**config.mk**
```make
export PLATFORM = asap7
export DESIGN_NAME = spi_lcd_rx_flat
export DESIGN_NICKNAME = d
export VERILOG_FILES = /design/src/rtl/spi_lcd_rx_if.sv /design/src/rtl/spi_lcd_rx.sv /design/src/flat_wrapper.sv
export SDC_FILE = /design/constraint.sdc
export NUM_CORES = 1
export LEC_CHECK = 0
export BUFFER_PORTS_ARGS = -buffer_cell BUFx2_ASAP7_75t_R
export CAP_MARGIN = 15
export CORE_AREA = 1 1 15.8 16
export CORNER = BC
export DETAILED_ROUTE_END_ITERATION = 6
export DIE_AREA = 0 0 16.8 17
export GPL_ROUTABILITY_DRIVEN = 1
export HOLD_SLACK_MARGIN = 10.0
export PLACE_DENSITY_LB_ADDON = 0.3
export SLEW_MARGIN = 15
export SYNTH_ARGS = -nofsm -noshare
export SYNTH_HDL_FRONTEND = slang
export SYNTH_SLANG_ARGS = --single-unit
```
**constraint.sdc**
```tcl
# times in ps, capacitances in fF
create_clock -name i_clk -period 230 [get_ports i_clk]
set_input_delay 46 -clock i_clk [delete_from_list [all_inputs] [get_ports i_clk]]
set_output_delay 46 -clock i_clk [all_outputs]
set_load 1 [all_outputs]
```
**src/rtl/spi_lcd_rx_if.sv**
```systemverilog
// SPI LCD receiver bus: the four serial input pins plus the decoded
// command and pixel strobes coming back out of the receiver.
interface spi_lcd_rx_if;
    logic        i_sclk;
    logic        i_mosi;
    logic        i_dc;
    logic        i_cs;
    logic        o_cmd_valid;
    logic [7:0]  o_cmd;
    logic        o_px_valid;
    logic [8:0]  o_px_x;
    logic [8:0]  o_px_y;
    logic [15:0] o_px_data;
    logic        o_err;

    // Transmitter / testbench side.
    modport master (
        output i_sclk, i_mosi, i_dc, i_cs,
        input  o_cmd_valid, o_cmd, o_px_valid, o_px_x, o_px_y, o_px_data, o_err
    );

    // Receiver side.
    modport slave (
        input  i_sclk, i_mosi, i_dc, i_cs,
        output o_cmd_valid, o_cmd, o_px_valid, o_px_x, o_px_y, o_px_data, o_err
    );
endinterface

```
**src/rtl/spi_lcd_rx.sv**
```systemverilog
// Display-side receiver for the 4-wire SPI LCD stream. Oversamples SCLK with
// i_clk, deserialises bytes, decodes column/page window and RAM-write commands
// and emits one (x, y, RGB565) strobe per received pixel.
module spi_lcd_rx #(
    parameter int unsigned WIDTH  = 240,
    parameter int unsigned HEIGHT = 320
) (
    input  logic         i_clk,
    input  logic         i_rst_n,
    spi_lcd_rx_if.slave  bus
);

    localparam logic [15:0] WidthLim  = 16'(WIDTH);
    localparam logic [15:0] HeightLim = 16'(HEIGHT);
    localparam logic [8:0]  EcInit    = 9'(WIDTH - 1);
    localparam logic [8:0]  EpInit    = 9'(HEIGHT - 1);

    typedef enum logic [2:0] {
        StIdle,
        StColP,
        StPageP,
        StRam,
        StIgnore
    } state_t;

    logic [1:0]  sclk_sync, mosi_sync, dc_sync, cs_sync;
    logic        sclk_prev;
    logic        sclk_rise;
    logic        cs_act;

    logic [7:0]  shift;
    logic [2:0]  bit_cnt;
    logic        byte_stb;
    logic [7:0]  byte_val;
    logic        byte_dc;

    state_t      state;
    logic [1:0]  par_idx;
    logic [7:0]  par_hi;
    logic [15:0] par_start;
    logic [15:0] par_end;
    logic [8:0]  sc, ec, sp, ep;
    logic [8:0]  x, y;
    logic [7:0]  px_hi;
    logic        px_half;

    // Two-flop synchronisers for all SPI pins plus a delayed SCLK for edge detect.
    always_ff @(posedge i_clk or negedge i_rst_n) begin
        if (!i_rst_n) begin
            sclk_sync <= 2'b00;
            mosi_sync <= 2'b00;
            dc_sync   <= 2'b00;
            cs_sync   <= 2'b11;
            sclk_prev <= 1'b0;
        end else begin
            sclk_sync <= {sclk_sync[0], bus.i_sclk};
            mosi_sync <= {mosi_sync[0], bus.i_mosi};
            dc_sync   <= {dc_sync[0], bus.i_dc};
            cs_sync   <= {cs_sync[0], bus.i_cs};
            sclk_prev <= sclk_sync[1];
        end
    end

    assign sclk_rise = sclk_sync[1] & ~sclk_prev;
    assign cs_act    = ~cs_sync[1];
    assign byte_stb  = cs_act & sclk_rise & (bit_cnt == 3'd7);
    assign byte_val  = {shift[6:0], mosi_sync[1]};
    assign byte_dc   = dc_sync[1];
    assign par_end   = {par_hi, byte_val};

    // Bit deserialiser; deasserted CS throws away any partial byte.
    always_ff @(posedge i_clk or negedge i_rst_n) begin
        if (!i_rst_n) begin
            shift   <= 8'h00;
            bit_cnt <= 3'd0;
        end else if (!cs_act) begin
            bit_cnt <= 3'd0;
        end else if (sclk_rise) begin
            shift   <= byte_val;
            bit_cnt <= bit_cnt + 3'd1;
        end
    end

    // Command decode, window tracking and pixel assembly, with registered outputs.
    always_ff @(posedge i_clk or negedge i_rst_n) begin
        if (!i_rst_n) begin
            state           <= StIdle;
            par_idx         <= 2'd0;
            par_hi          <= 8'h00;
            par_start       <= 16'h0000;
            sc              <= 9'd0;
            ec              <= EcInit;
            sp              <= 9'd0;
            ep              <= EpInit;
            x               <= 9'd0;
            y               <= 9'd0;
            px_hi           <= 8'h00;
            px_half         <= 1'b0;
            bus.o_cmd_valid <= 1'b0;
            bus.o_cmd       <= 8'h00;
            bus.o_px_valid  <= 1'b0;
            bus.o_px_x      <= 9'd0;
            bus.o_px_y      <= 9'd0;
            bus.o_px_data   <= 16'h0000;
            bus.o_err       <= 1'b0;
        end else begin
            bus.o_cmd_valid <= 1'b0;
            bus.o_px_valid  <= 1'b0;
            if (byte_stb) begin
                if (!byte_dc) begin
                    bus.o_cmd       <= byte_val;
                    bus.o_cmd_valid <= 1'b1;
                    par_idx         <= 2'd0;
                    px_half         <= 1'b0;
                    case (byte_val)
                        8'h2A:   state <= StColP;
                        8'h2B:   state <= StPageP;
                        8'h2C: begin
                            state <= StRam;
                            x     <= sc;
                            y     <= sp;
                        end
                        default: state <= StIgnore;
                    endcase
                end else begin
                    case (state)
                        StColP, StPageP: begin
                            par_idx <= par_idx + 2'd1;
                            unique case (par_idx)
                                2'd0: par_hi    <= byte_val;
                                2'd1: par_start <= par_end;
                                2'd2: par_hi    <= byte_val;
                                2'd3: begin
                                    // Full 16-bit check so oversized values cannot alias into range.
                                    if (state == StColP) begin
                                        if (par_start <= par_end && par_end < WidthLim) begin
                                            sc <= par_start[8:0];
                                            ec <= par_end[8:0];
                                        end else begin
                                            bus.o_err <= 1'b1;
                                        end
                                    end else begin
                                        if (par_start <= par_end && par_end < HeightLim) begin
                                            sp <= par_start[8:0];
                                            ep <= par_end[8:0];
                                        end else begin
                                            bus.o_err <= 1'b1;
                                        end
                                    end
                                    state <= StIdle;
                                end
                            endcase
                        end
                        StRam: begin
                            if (!px_half) begin
                                px_hi   <= byte_val;
                                px_half <= 1'b1;
                            end else begin
                                px_half        <= 1'b0;
                                bus.o_px_valid <= 1'b1;
                                bus.o_px_x     <= x;
                                bus.o_px_y     <= y;
                                bus.o_px_data  <= {px_hi, byte_val};
                                if (x == ec) begin
                                    x <= sc;
                                    y <= (y == ep) ? sp : y + 9'd1;
                                end else begin
                                    x <= x + 9'd1;
                                end
                            end
                        end
                        default: ;
                    endcase
                end
            end
        end
    end

endmodule
```
**src/flat_wrapper.sv**
```systemverilog
// flat-port wrapper written by rule: the top's interface ports become plain ports
module spi_lcd_rx_flat 
#(
    parameter int unsigned WIDTH  = 240,
    parameter int unsigned HEIGHT = 320
)
  (i_clk, i_rst_n, bus_i_sclk, bus_i_mosi, bus_i_dc, bus_i_cs, bus_o_cmd_valid, bus_o_cmd, bus_o_px_valid, bus_o_px_x, bus_o_px_y, bus_o_px_data, bus_o_err);
  spi_lcd_rx_if bus_i ();
  input  logic i_clk;
  input  logic i_rst_n;
  input wire logic [$bits(bus_i.i_sclk)-1:0] bus_i_sclk;
  input wire logic [$bits(bus_i.i_mosi)-1:0] bus_i_mosi;
  input wire logic [$bits(bus_i.i_dc)-1:0] bus_i_dc;
  input wire logic [$bits(bus_i.i_cs)-1:0] bus_i_cs;
  output wire logic [$bits(bus_i.o_cmd_valid)-1:0] bus_o_cmd_valid;
  output wire logic [$bits(bus_i.o_cmd)-1:0] bus_o_cmd;
  output wire logic [$bits(bus_i.o_px_valid)-1:0] bus_o_px_valid;
  output wire logic [$bits(bus_i.o_px_x)-1:0] bus_o_px_x;
  output wire logic [$bits(bus_i.o_px_y)-1:0] bus_o_px_y;
  output wire logic [$bits(bus_i.o_px_data)-1:0] bus_o_px_data;
  output wire logic [$bits(bus_i.o_err)-1:0] bus_o_err;
  assign bus_i.i_sclk = bus_i_sclk;
  assign bus_i.i_mosi = bus_i_mosi;
  assign bus_i.i_dc = bus_i_dc;
  assign bus_i.i_cs = bus_i_cs;
  assign bus_o_cmd_valid = bus_i.o_cmd_valid;
  assign bus_o_cmd = bus_i.o_cmd;
  assign bus_o_px_valid = bus_i.o_px_valid;
  assign bus_o_px_x = bus_i.o_px_x;
  assign bus_o_px_y = bus_i.o_px_y;
  assign bus_o_px_data = bus_i.o_px_data;
  assign bus_o_err = bus_i.o_err;
  spi_lcd_rx #(.WIDTH(WIDTH), .HEIGHT(HEIGHT)) u_core (.i_clk(i_clk), .i_rst_n(i_rst_n), .bus(bus_i));
endmodule
```
==> flow_summary_export.csv, run 1 <==
group,metric,value,unit
clocking,cts_tree,"done",
setup_path,slowest_delay,46,ps
sta,tns,-634.0,ps
synth,async_flop_share,100.0,%
drt,firstDrtPassIters,4,
placed_design,dpl.hpwl,1.787,mm
power,clkPwrFrac,54.3,%
min_path,hold_class,"primary input to asynchronous set/reset pin",
sta,layout_setup_ws,-17.03,ps
setup_path,rrSetupSlack,-17,ps
final_layout,num-fill-cells,1087,
setup_path,cp_max_fo,5,
setup_path,crit_buf_inv,2,
setup_path,crit_start,"u_core.par_start[13]",
drt,routed_wl,2.537,mm
sta,setup_viol,46,
setup_path,ff2ff_path_depth,9,
synth,synthCells,803,
synth,synth_warnings,1,
power,power_density,11940,mW/mm²
synth,ys_types,39,
placed_design,place_congestion,0.5998,
power,cell_internal_pwr,1.257,mW
power,p_seq_share,33.9,%
sta,worst_clock_skew,4.878,ps
power,comb_power_share,11.8,%
synth,synth_flop_cell,"DFFASRHQNx1",
sta,slew_headroom,68.03,%
global_routing,grt_pass1_wl,4.021,mm
clocking,cts_buffer_depth,2,
global_routing,grt.total_usage,11.05,%
setup_path,path_cells,"XNOR2x2 -> AND4x1 -> AND4x1 -> NAND2x1 -> OA211x2 -> BUFx6f -> NOR3x2 -> BUFx6f -> OA21x2",
global_routing,grt_pass1_vias,7849,
setup_path,r2r-end,"u_core.sp[8]",
final_layout,drive_above_1_share,40.50,%
floorplanning,rows,55,
outcome,outcome,"finished, violations left",
sta,rsz0062_at_grt,"yes",
floorplanning,dieHeight,17,µm
floorplanning,die_area,285.6,µm²
synth,syn_area,118.7,µm²
sta,drv_slew,0,
drt,initialDrtViolationCount,190,
drt,viasPerCell,6.852,
final_layout,antenna_cells,0,
power,p_leak,93.18,nW
floorplanning,die_x,16.80,µm
synth,ys_seq_elements,156,
drt,drc_errors,0,
setup_path,crit_family,"simple AND/OR/NAND/NOR gates",
global_routing,grt_max_degree,50,
sta,finalCritPeriodShare,107.4,%
sta,hold_violations,0,
final_layout,areaGrowthSynthToFinish,27.14,%
clocking,path_clk_slew,12,ps
setup_path,cp-end-kind,"flip-flop",
power,p_sw,0.5437,mW
floorplanning,start_util,54.21,%
final_layout,final_area,150.9,µm²
clocking,cts_htree_levels,4,
setup_path,path_class,"flip-flop to flip-flop",
power,vdd_drop_max,5.469,mV
placed_design,placed_cell_area,139.1,µm²
outcome,violations,"negative setup slack",
drt,dr_total_vias,8654,
clocking,cts.sinks,156,
power,p_sw_share,30.19,%
setup_path,slowest_stage,"DFFASRHQNx1",
drt,routedWlPerCell,2.009,µm
run,drv_cap,0,
setup_path,rr_startpoint,"u_core.par_start[13]",
setup_path,required,277,ps
final_layout,finish.net_count,1147,
clocking,clk_latency,64,ps
floorplanning,io_pins,51,
setup_path,start_kind,"flip-flop",
sta,post-route-min-period,247.0,ps
drt,ant_nets,0,
placed_design,portBuffers,50,
clocking,cts_made_buffers,17,
synth,seq_area_frac_synth,49.83,%
synth,synth.avg_cell_area,0.1478,µm²
floorplanning,core,218.9,µm²
clocking,clock-root-buffer,"BUFx4",
sta,max_freq,4048,MHz
setup_path,crit_arrival,294,ps
global_routing,grt-ovfl-total,0,
sta,tightest_slew,102.3,ps
==> what timing repair did <==
item | CTS | global route
gates resized for setup | 35 | 19
cloned | 7 | 2
hold buffers | 15 | 0
hold endpoints to repair | 25 | 0
endpoints found under the setup margin | 60 | 80
setup buffers | 18 | 6
pin swaps | 24 | 15
==> synth_stat cells, types with 7 or more instances <==
| cell | number | share of area (%) |
|---|---|---|
| NOR2x1 | 17 | 1.3 |
| AND4x1 | 10 | 0.86 |
| OR4x1 | 41 | 3.5 |
| NAND2x1 | 59 | 4.3 |
| DFFASRHQNx1 | 156 | 50 |
| BUFx6f | 9 | 1.1 |
| AND3x1 | 12 | 0.88 |
| AO21x1 | 38 | 2.8 |
| OA21x2 | 133 | 11 |
| OAI21x1 | 14 | 1.4 |
| AO22x1 | 7 | 0.77 |
| BUFx2 | 33 | 2.0 |
| AND2x2 | 8 | 0.59 |
| INVx1 | 125 | 4.6 |
| OR3x1 | 42 | 3.1 |
| OR2x2 | 10 | 0.74 |
| XNOR2x2 | 30 | 4.1 |
==> metal layers <==
layer | wire (µm) | part of all wire [%] | global-route usage, %
M2 | 863 | 34 | 26.42
M3 | 1307 | 52 | 22.90
M4 | 332 | 13 | 2.874
M5 | 34 | 1.3 | 1.845
M6 | 0 | 0 | 0
M7 | 0 | 0 | 0
==> worst register-to-register path: stages, from the launching register on <==
cell	delay, ps
DFFASRHQNx1	46
XNOR2x2	24
AND4x1	24
AND4x1	29
NAND2x1	10
OA211x2	34
BUFx6f	17
NOR3x2	13
BUFx6f	19
OA21x2	16
==> final cells by class <==
cell class                      instances  area, µm²  area share [%]
Clock buffer                           24      4.651           3.083
Clock inverter                          7     0.8165          0.5412
Inverter                              130      5.774           3.827
Multi-Input combinational cell        466      50.56           33.51
Sequential cell                       156      59.14           39.20
Tap cell                              110      3.208           2.126
Tie cell                              156      6.823           4.523
Timing Repair Buffer                  214      19.90           13.19
==> state kept, by name, summed over array words and instances, names as in the netlist, 3 cells and up <==
name,count
u_core.bus.o_px_x,9
u_core.y,9
u_core.bit_cnt,3
u_core.sp,9
u_core.px_hi,8
u_core.sc,9
u_core.bus.o_cmd,8
u_core.bus.o_px_y,9
u_core.shift,7
u_core.par_start,16
u_core.bus.o_px_data,16
u_core.ep,9
u_core.par_hi,8
u_core.x,9
u_core.ec,9
u_core.state,3
==> worst max path at each step <==
stage / endpoint / slack (ps) / cells past startpoint
final: u_core.sp[8] / -17 / 9
after global routing: u_core.sc[1] / -21 / 9
after CTS: u_core.sc[1] / -16 / 9
after detailed placement: u_core.bus.o_err / -21 / 8
after global placement: u_core.bus.o_err / -18 / 8
after floorplan: u_core.ep[0] / -20 / 8
==> per-stage QoR <==
step	cells	power [mW]	setup slack [ps]	hold slack [ps]	utilization, %
6_report	1263	1.801	-17.03	11.56	68.92
2_1_floorplan	958	0.7440	-20.26	20.21	-
5_1_grt	1263	1.847	-20.95	9.773	68.92
4_1_cts	1256	1.804	-16.01	11.67	68.31
3_3_place_gp	1185	0.8217	-18.49	30.92	63.53
3_5_place_dp	1185	0.8228	-20.83	31.52	63.53
==> cell usage in the layout (no fill, tap or decap), types with 3 or more instances in the layout <==
master       count
DFFASRHQNx1    156
OA211x2          6
OR5x1            3
AO22x1           7
TIEHIx1        156
AND4x1           9
OR2x2            8
OR4x1           41
AND3x1           9
XNOR2x1          4
BUFx6f          33
OA21x2         133
INVx1          124
XOR2x2           3
BUFx3          114
INVx2            6
NOR2x2           4
AOI22x1          6
BUFx2           65
AND5x2           3
INVx3            3
NAND2x1         53
AOI21x1          5
BUFx8            6
BUFx10          16
NAND2x2          6
OAI21x1         14
AND2x2           7
NOR2x1          13
OR3x1           41
AO21x1          37
XNOR2x2         30
==> logic make-up after synthesis <==
group	count (synthesis)	share of synthesized area (%)
xor gates and xnor gates	37	5.050
and+or+nand+nor	210	16.86
AOI/OAI and AO/OA	216	19.15
adders and majority gates	2	0.2212
other	1	0.03686
DFF	156	49.83
buffers and inverters	181	8.846
==> power groups by stage <==
stage,registers [mW],clock network [mW],logic [mW]
after CTS,0.611,0.983,0.210
final,0.611,0.978,0.213
after global placement,0.625,0,0.197
after detailed placement,0.625,0,0.198
after global routing,0.611,1.01,0.222
after floorplan,0.620,0,0.124
No activity file was read; power rests on OpenSTA's default activity.
==> run 2, diff against run 1 <==
Settings changed: HOLD_SLACK_MARGIN 10.0 to 12.0, REMOVE_ABC_BUFFERS set to 1, SKIP_CTS_REPAIR_TIMING set to 1.
==> run 2 against run 1 <==
  * The flow still finishes with violations (negative setup slack)
  * Count of clock-buffer cells in the layout down 4
  * Clock skew grew 1.1 ps
  * Clock power grew 0.6%
  * Power down 0.13%
  * Die area unchanged
  * Utilization is 1.8 points lower
  * Register-to-register slack better by 3 ps
  * Non-clock buffer count is 29 lower
  * Sequential cell count did not move
  * Worst hold slack better by 3.4 ps
  * Combinational power fell by 4%
  * Setup slack improved by 3.3 ps
  * Critical path type unchanged
  * Critical endpoint is now u_core.sc[4]
  * Largest power group unchanged
==> flow_summary_export.csv, run 2 (synthesis gave the netlist of run 1 again) <==
group,metric,value,unit
power,vdd_drop_max,5.294,mV
min_path,timing.hold.worst.start,"bus_i_dc",
power,power_density,12250,mW/mm²
outcome,violations,"negative setup slack",
outcome,outcome,"finished, violations left",
clocking,clock-root-buffer,"BUFx4",
final_layout,num-fill-cells,1114,
drt,routed_wl,2.420,mm
floorplanning,die_area,285.6,µm²
sta,layout_setup_ws,-13.77,ps
placed_design,portBuffers,50,
clocking,cts.sinks,156,
drt,viasPerCell,6.832,
placed_design,place_congestion,0.5656,
setup_path,rr_startpoint,"u_core.shift[5]",
global_routing,grt_pass1_vias,7469,
setup_path,r2r-end,"u_core.sc[4]",
sta,tightest_slew,106.3,ps
setup_path,crit_start,"u_core.shift[5]",
drt,routedWlPerCell,1.961,µm
setup_path,slowest_stage,"DFFASRHQNx1",
placed_design,dp.cells,1176,
power,p_leak,87.04,nW
setup_path,crit_arrival,300,ps
sta,max_freq,4102,MHz
floorplanning,start_util,54.21,%
drt,firstDrtPassIters,3,
setup_path,crit_end,"u_core.sc[4]",
sta,rsz0062_at_grt,"yes",
sta,setup_viol,42,
sta,slew_headroom,66.79,%
clocking,path_clk_slew,14,ps
setup_path,rrSetupSlack,-14,ps
final_layout,drive_above_1_share,38.35,%
drt,initialDrtViolationCount,238,
drt,ant_nets,0,
global_routing,grt_pass1_wl,3.780,mm
drt,drc_errors,0,
drt,dr_total_vias,8431,
sta,finalCritPeriodShare,106.0,%
clocking,cts_htree_levels,4,
run,drv_cap,0,
final_layout,stdcell_count,1234,
sta,hold_violations,0,
floorplanning,core,218.9,µm²
setup_path,path_class,"flip-flop to flip-flop",
setup_path,start_kind,"flip-flop",
final_layout,finish.net_count,1117,
placed_design,dp_slack,-13.79,ps
setup_path,ff2ff_path_depth,8,
final_layout,areaGrowthSynthToFinish,23.76,%
placed_design,dpl.hpwl,1.732,mm
floorplanning,io_pins,51,
setup_path,path_cells,"XNOR2x1 -> AND4x1 -> AND5x2 -> NAND2x1 -> OA211x2 -> BUFx6f -> OR4x1 -> OA21x2",
floorplanning,rows,55,
clocking,cts_tree,"done",
floorplanning,die_x,16.80,µm
final_layout,largest_registers,"u_core.bus.o_px_data x16, u_core.par_start x16",
clocking,cts_buffer_depth,2,
min_path,hold_class,"primary input to flip-flop",
setup_path,slowest_delay,48,ps
setup_path,required,286,ps
global_routing,grt_max_degree,50,
global_routing,grt.total_usage,10.41,%
clocking,cts_made_buffers,17,
sta,post-route-min-period,243.8,ps
final_layout,layout_common_cells,"156 x DFFASRHQNx1, 156 x TIEHIx1, 133 x OA21x2",
sta,worst_clock_skew,5.949,ps
floorplanning,dieHeight,17,µm
clocking,clk_latency,64,ps
setup_path,cp-end-kind,"flip-flop",
final_layout,antenna_cells,0,
sta,hold_slack,14.98,ps
setup_path,cp_max_fo,21,
global_routing,grt-ovfl-total,0,
sta,drv_slew,0,
-- run 2: changes by cell type in the layout (fill, tap and decap cells not counted), sizes merged --
cell / previous run / this run
BUF: 238 / 205
INV: 136 / 139
CKINVDC: 1 / 3
OA211: 6 / 5
-- run 2: how the worst min path moves through the flow --
stage / end / slack, ps / cells past startpoint
finish: u_core.dc_sync[0] / 15 / 4
global route: u_core.dc_sync[0] / 13 / 4
CTS: u_core.dc_sync[0] / -20 / 1
detailed placement: u_core.cs_sync[1] / 31 / 1
global placement: u_core.dc_sync[1] / 31 / 1
floorplan: u_core.cs_sync[0] / 20 / 0
-- run 2: where the power goes --
group | total [mW] | internal (mW) | switching (mW)
logic | 0.205 | 0.0780 | 0.127
clock network | 0.984 | 0.537 | 0.447
registers | 0.609 | 0.597 | 0.0126
-- run 2: per-stage QoR --
stage | area [µm²] | setup TNS [ps] | power (mW) | util [%]
2_1_floorplan | 120.7 | -7272 | 0.7250 | -
3_3_place_gp | 138.0 | -257.9 | 0.8157 | 63.03
3_5_place_dp | 138.0 | -360.3 | 0.8166 | 63.03
4_1_cts | 143.9 | -528.6 | 1.791 | 65.73
5_1_grt | 146.9 | -655.5 | 1.844 | 67.09
6_report | 146.9 | -414.0 | 1.799 | 67.09
-- run 2: metal layers --
layer,GRT usage (%),share of wire (%),routed length (µm)
M6,0,0,0
M4,2.461,12,293
M7,0,0,0
M5,2.350,2.1,51
M2,24.75,35,837
M3,21.42,51,1238
-- run 2: area by class of cell --
class / instances / area, µm² / area share, %
clock buffers: 20 / 4.068 / 2.770
clock inverters: 12 / 1.837 / 1.251
inverters: 130 / 5.774 / 3.931
multi-input cells: 465 / 49.75 / 33.87
flip-flops and latches: 156 / 59.14 / 40.27
well taps: 110 / 3.208 / 2.184
tie cells: 156 / 6.823 / 4.646
repair buffers: 185 / 16.27 / 11.08
-- run 2: worst max-delay path: cells and delay by family (launching register included) --
family / cells / cell delay, ps
AOI/OAI and AO/OA: 2 / 52
xor gates and xnor gates: 1 / 20
buffers and inverters: 1 / 25
DFF: 1 / 48
and+or+nand+nor: 4 / 90
==> run 3, diff against run 2 <==
Settings changed: CORE_AREA 1 1 15.8 16 to 1 1 15.1 15.3, DIE_AREA 0 0 16.8 17 to 0 0 16.1 16.3.
Clock period 230 ps to 280 ps, I/O delays scaled along.
==> run 3 against run 2 <==
  * The run now ends clean
  * Global-route usage up 0.54 points
  * Worst hold slack worse by 0.11 ps
  * Combinational power down 30%
  * Register-to-register slack better by 23 ps
  * Sequential share of layout area up 2.7 points
  * Count of clock-buffer cells in the layout unchanged
  * Routed wire length down 3.6%
  * Utilization up 2.8 points
  * Critical path depth unchanged
  * First-iteration DRC count up 15%
  * Largest cell class unchanged
  * Largest power group unchanged
  * Highest routed layer unchanged
==> flow_summary_export.csv, run 3 (synthesis gave the netlist of run 1 again) <==
group,metric,value,unit
clocking,cts_buffer_depth,2,
final_layout,finish.net_count,1035,
sta,post-route-min-period,270.7,ps
clocking,path_clk_slew,13,ps
drt,dr_total_vias,8143,
clocking,clock-root-buffer,"BUFx4",
drt,drc_errors,0,
drt,firstDrtPassIters,4,
floorplanning,die_x,16.10,µm
floorplanning,die_area,262.4,µm²
clocking,clk_latency,64,ps
setup_path,crit_arrival,328,ps
final_layout,layout_common_cells,"156 x DFFASRHQNx1, 156 x TIEHIx1, 133 x OA21x2",
final_layout,areaGrowthSynthToFinish,16.09,%
global_routing,grt-ovfl-total,0,
sta,hold_violations,0,
setup_path,slowest_delay,52,ps
setup_path,cpMostUsedCell,"AND4x1",
setup_path,slowest_stage,"DFFASRHQNx1",
final_layout,largest_registers,"u_core.bus.o_px_data x16, u_core.par_start x16",
power,power_density,10510,mW/mm²
power,p_leak,74.54,nW
global_routing,grt_max_degree,50,
sta,setup_viol,0,
setup_path,path_cells,"XNOR2x2 -> AND4x1 -> AND4x1 -> NAND2x1 -> OA211x2 -> BUFx3 -> OR4x1 -> OA21x2",
run,drv_cap,0,
drt,initialDrtViolationCount,273,
placed_design,portBuffers,50,
final_layout,antenna_cells,0,
global_routing,grt.total_usage,10.95,%
drt,routedWlPerCell,2.035,µm
global_routing,grt_pass1_wl,3.693,mm
floorplanning,start_util,60.20,%
sta,max_freq,3694,MHz
placed_design,dp_slack,18.35,ps
power,vdd_drop_max,4.690,mV
setup_path,cp-end-kind,"flip-flop",
sta,finalCritPeriodShare,96.69,%
sta,tightest_slew,136.1,ps
sta,slew_headroom,57.45,%
placed_design,place_congestion,0.5874,
setup_path,cp_max_fo,24,
final_layout,drive_above_1_share,32.34,%
clocking,cts.sinks,156,
sta,worst_clock_skew,4.855,ps
floorplanning,dieHeight,16.30,µm
clocking,cts_tree,"done",
clocking,cts_made_buffers,17,
sta,rsz0062_at_grt,"no",
sta,layout_setup_ws,9.266,ps
floorplanning,io_pins,51,
sta,drv_slew,0,
floorplanning,rows,52,
final_layout,num-fill-cells,995,
setup_path,crit_family,"simple AND/OR/NAND/NOR gates",
outcome,outcome,"completed",
drt,viasPerCell,7.106,
power,power,1.448,mW
min_path,hold_class,"primary input to asynchronous set/reset pin",
setup_path,required,337,ps
global_routing,grt_pass1_vias,7230,
setup_path,path_class,"flip-flop to flip-flop",
setup_path,start_kind,"flip-flop",
floorplanning,core,197.1,µm²
setup_path,crit_buf_inv,1,
drt,ant_nets,0,
placed_design,dpl.hpwl,1.595,mm
clocking,cts_htree_levels,4,
drt,routed_wl,2.332,mm
-- run 3: worst paths after layout --
kind / startpoint / slack, ps / endpoint / cells past startpoint
setup / recovery: u_core.par_start[14] / 9 / u_core.sp[6] / 8
hold / removal: i_rst_n / 15 / u_core.par_start[9] / 2
setup reg to reg: u_core.par_start[14] / 9 / u_core.sp[6] / 8
hold reg to reg: u_core.dc_sync[0] / 29 / u_core.dc_sync[1] / 1
max in group asynchronous: i_rst_n / 187 / u_core.ep[4] / 3
min in group i_clk: bus_i_dc / 26 / u_core.dc_sync[0] / 4
-- run 3: worst register-to-register path: stages (launching register included) --
cell         delay [ps]
DFFASRHQNx1          52
XNOR2x2              26
AND4x1               25
AND4x1               29
NAND2x1              10
OA211x2              40
BUFx3                32
OR4x1                37
OA21x2               14
-- run 3: per-stage QoR --
| step | instance area (µm²) | cells | hold WS (ps) | setup TNS, ps | utilization, % |
|---|---|---|---|---|---|
| after floorplan | 120.7 | 907 | 30.21 | -2384 | - |
| after global placement | 131.1 | 1100 | 30.97 | 0 | 66.51 |
| after detailed placement | 131.1 | 1100 | 31.06 | 0 | 66.51 |
| after CTS | 136.7 | 1132 | -10.27 | 0 | 69.37 |
| after global routing | 137.8 | 1146 | 15.27 | 0 | 69.89 |
| final | 137.8 | 1146 | 14.86 | 0 | 69.89 |
-- run 3: power by group --
part / total [mW] / internal [mW] / switching [mW]
clock network: 0.801 / 0.433 / 0.367
registers: 0.504 / 0.490 / 0.0139
logic: 0.144 / 0.0482 / 0.0953
-- run 3: cell type report --
| cell class | instances | area, µm² | share of cell area (%) |
|---|---|---|---|
| Sequential cell | 156 | 59.14 | 42.93 |
| Multi-Input combinational cell | 465 | 48.99 | 35.56 |
| Timing Repair Buffer | 103 | 8.384 | 6.085 |
| Tie cell | 156 | 6.823 | 4.953 |
| Inverter | 130 | 5.759 | 4.180 |
| Clock buffer | 20 | 4.010 | 2.910 |
| Tap cell | 104 | 3.033 | 2.201 |
| Clock inverter | 12 | 1.633 | 1.185 |
-- run 3: per-layer routing --
layer | share of wire [%] | up-vias | global-route usage [%] | wire, µm
M7 | 0 | - | 0 | 0
M6 | 0 | 0 | 0 | 0
M5 | 1.9 | 0 | 2.175 | 44
M4 | 14 | 52 | 3.364 | 320
M3 | 51 | 603 | 22.14 | 1182
M2 | 34 | 4532 | 26.11 | 785
M1 | - | 2956 | - | -
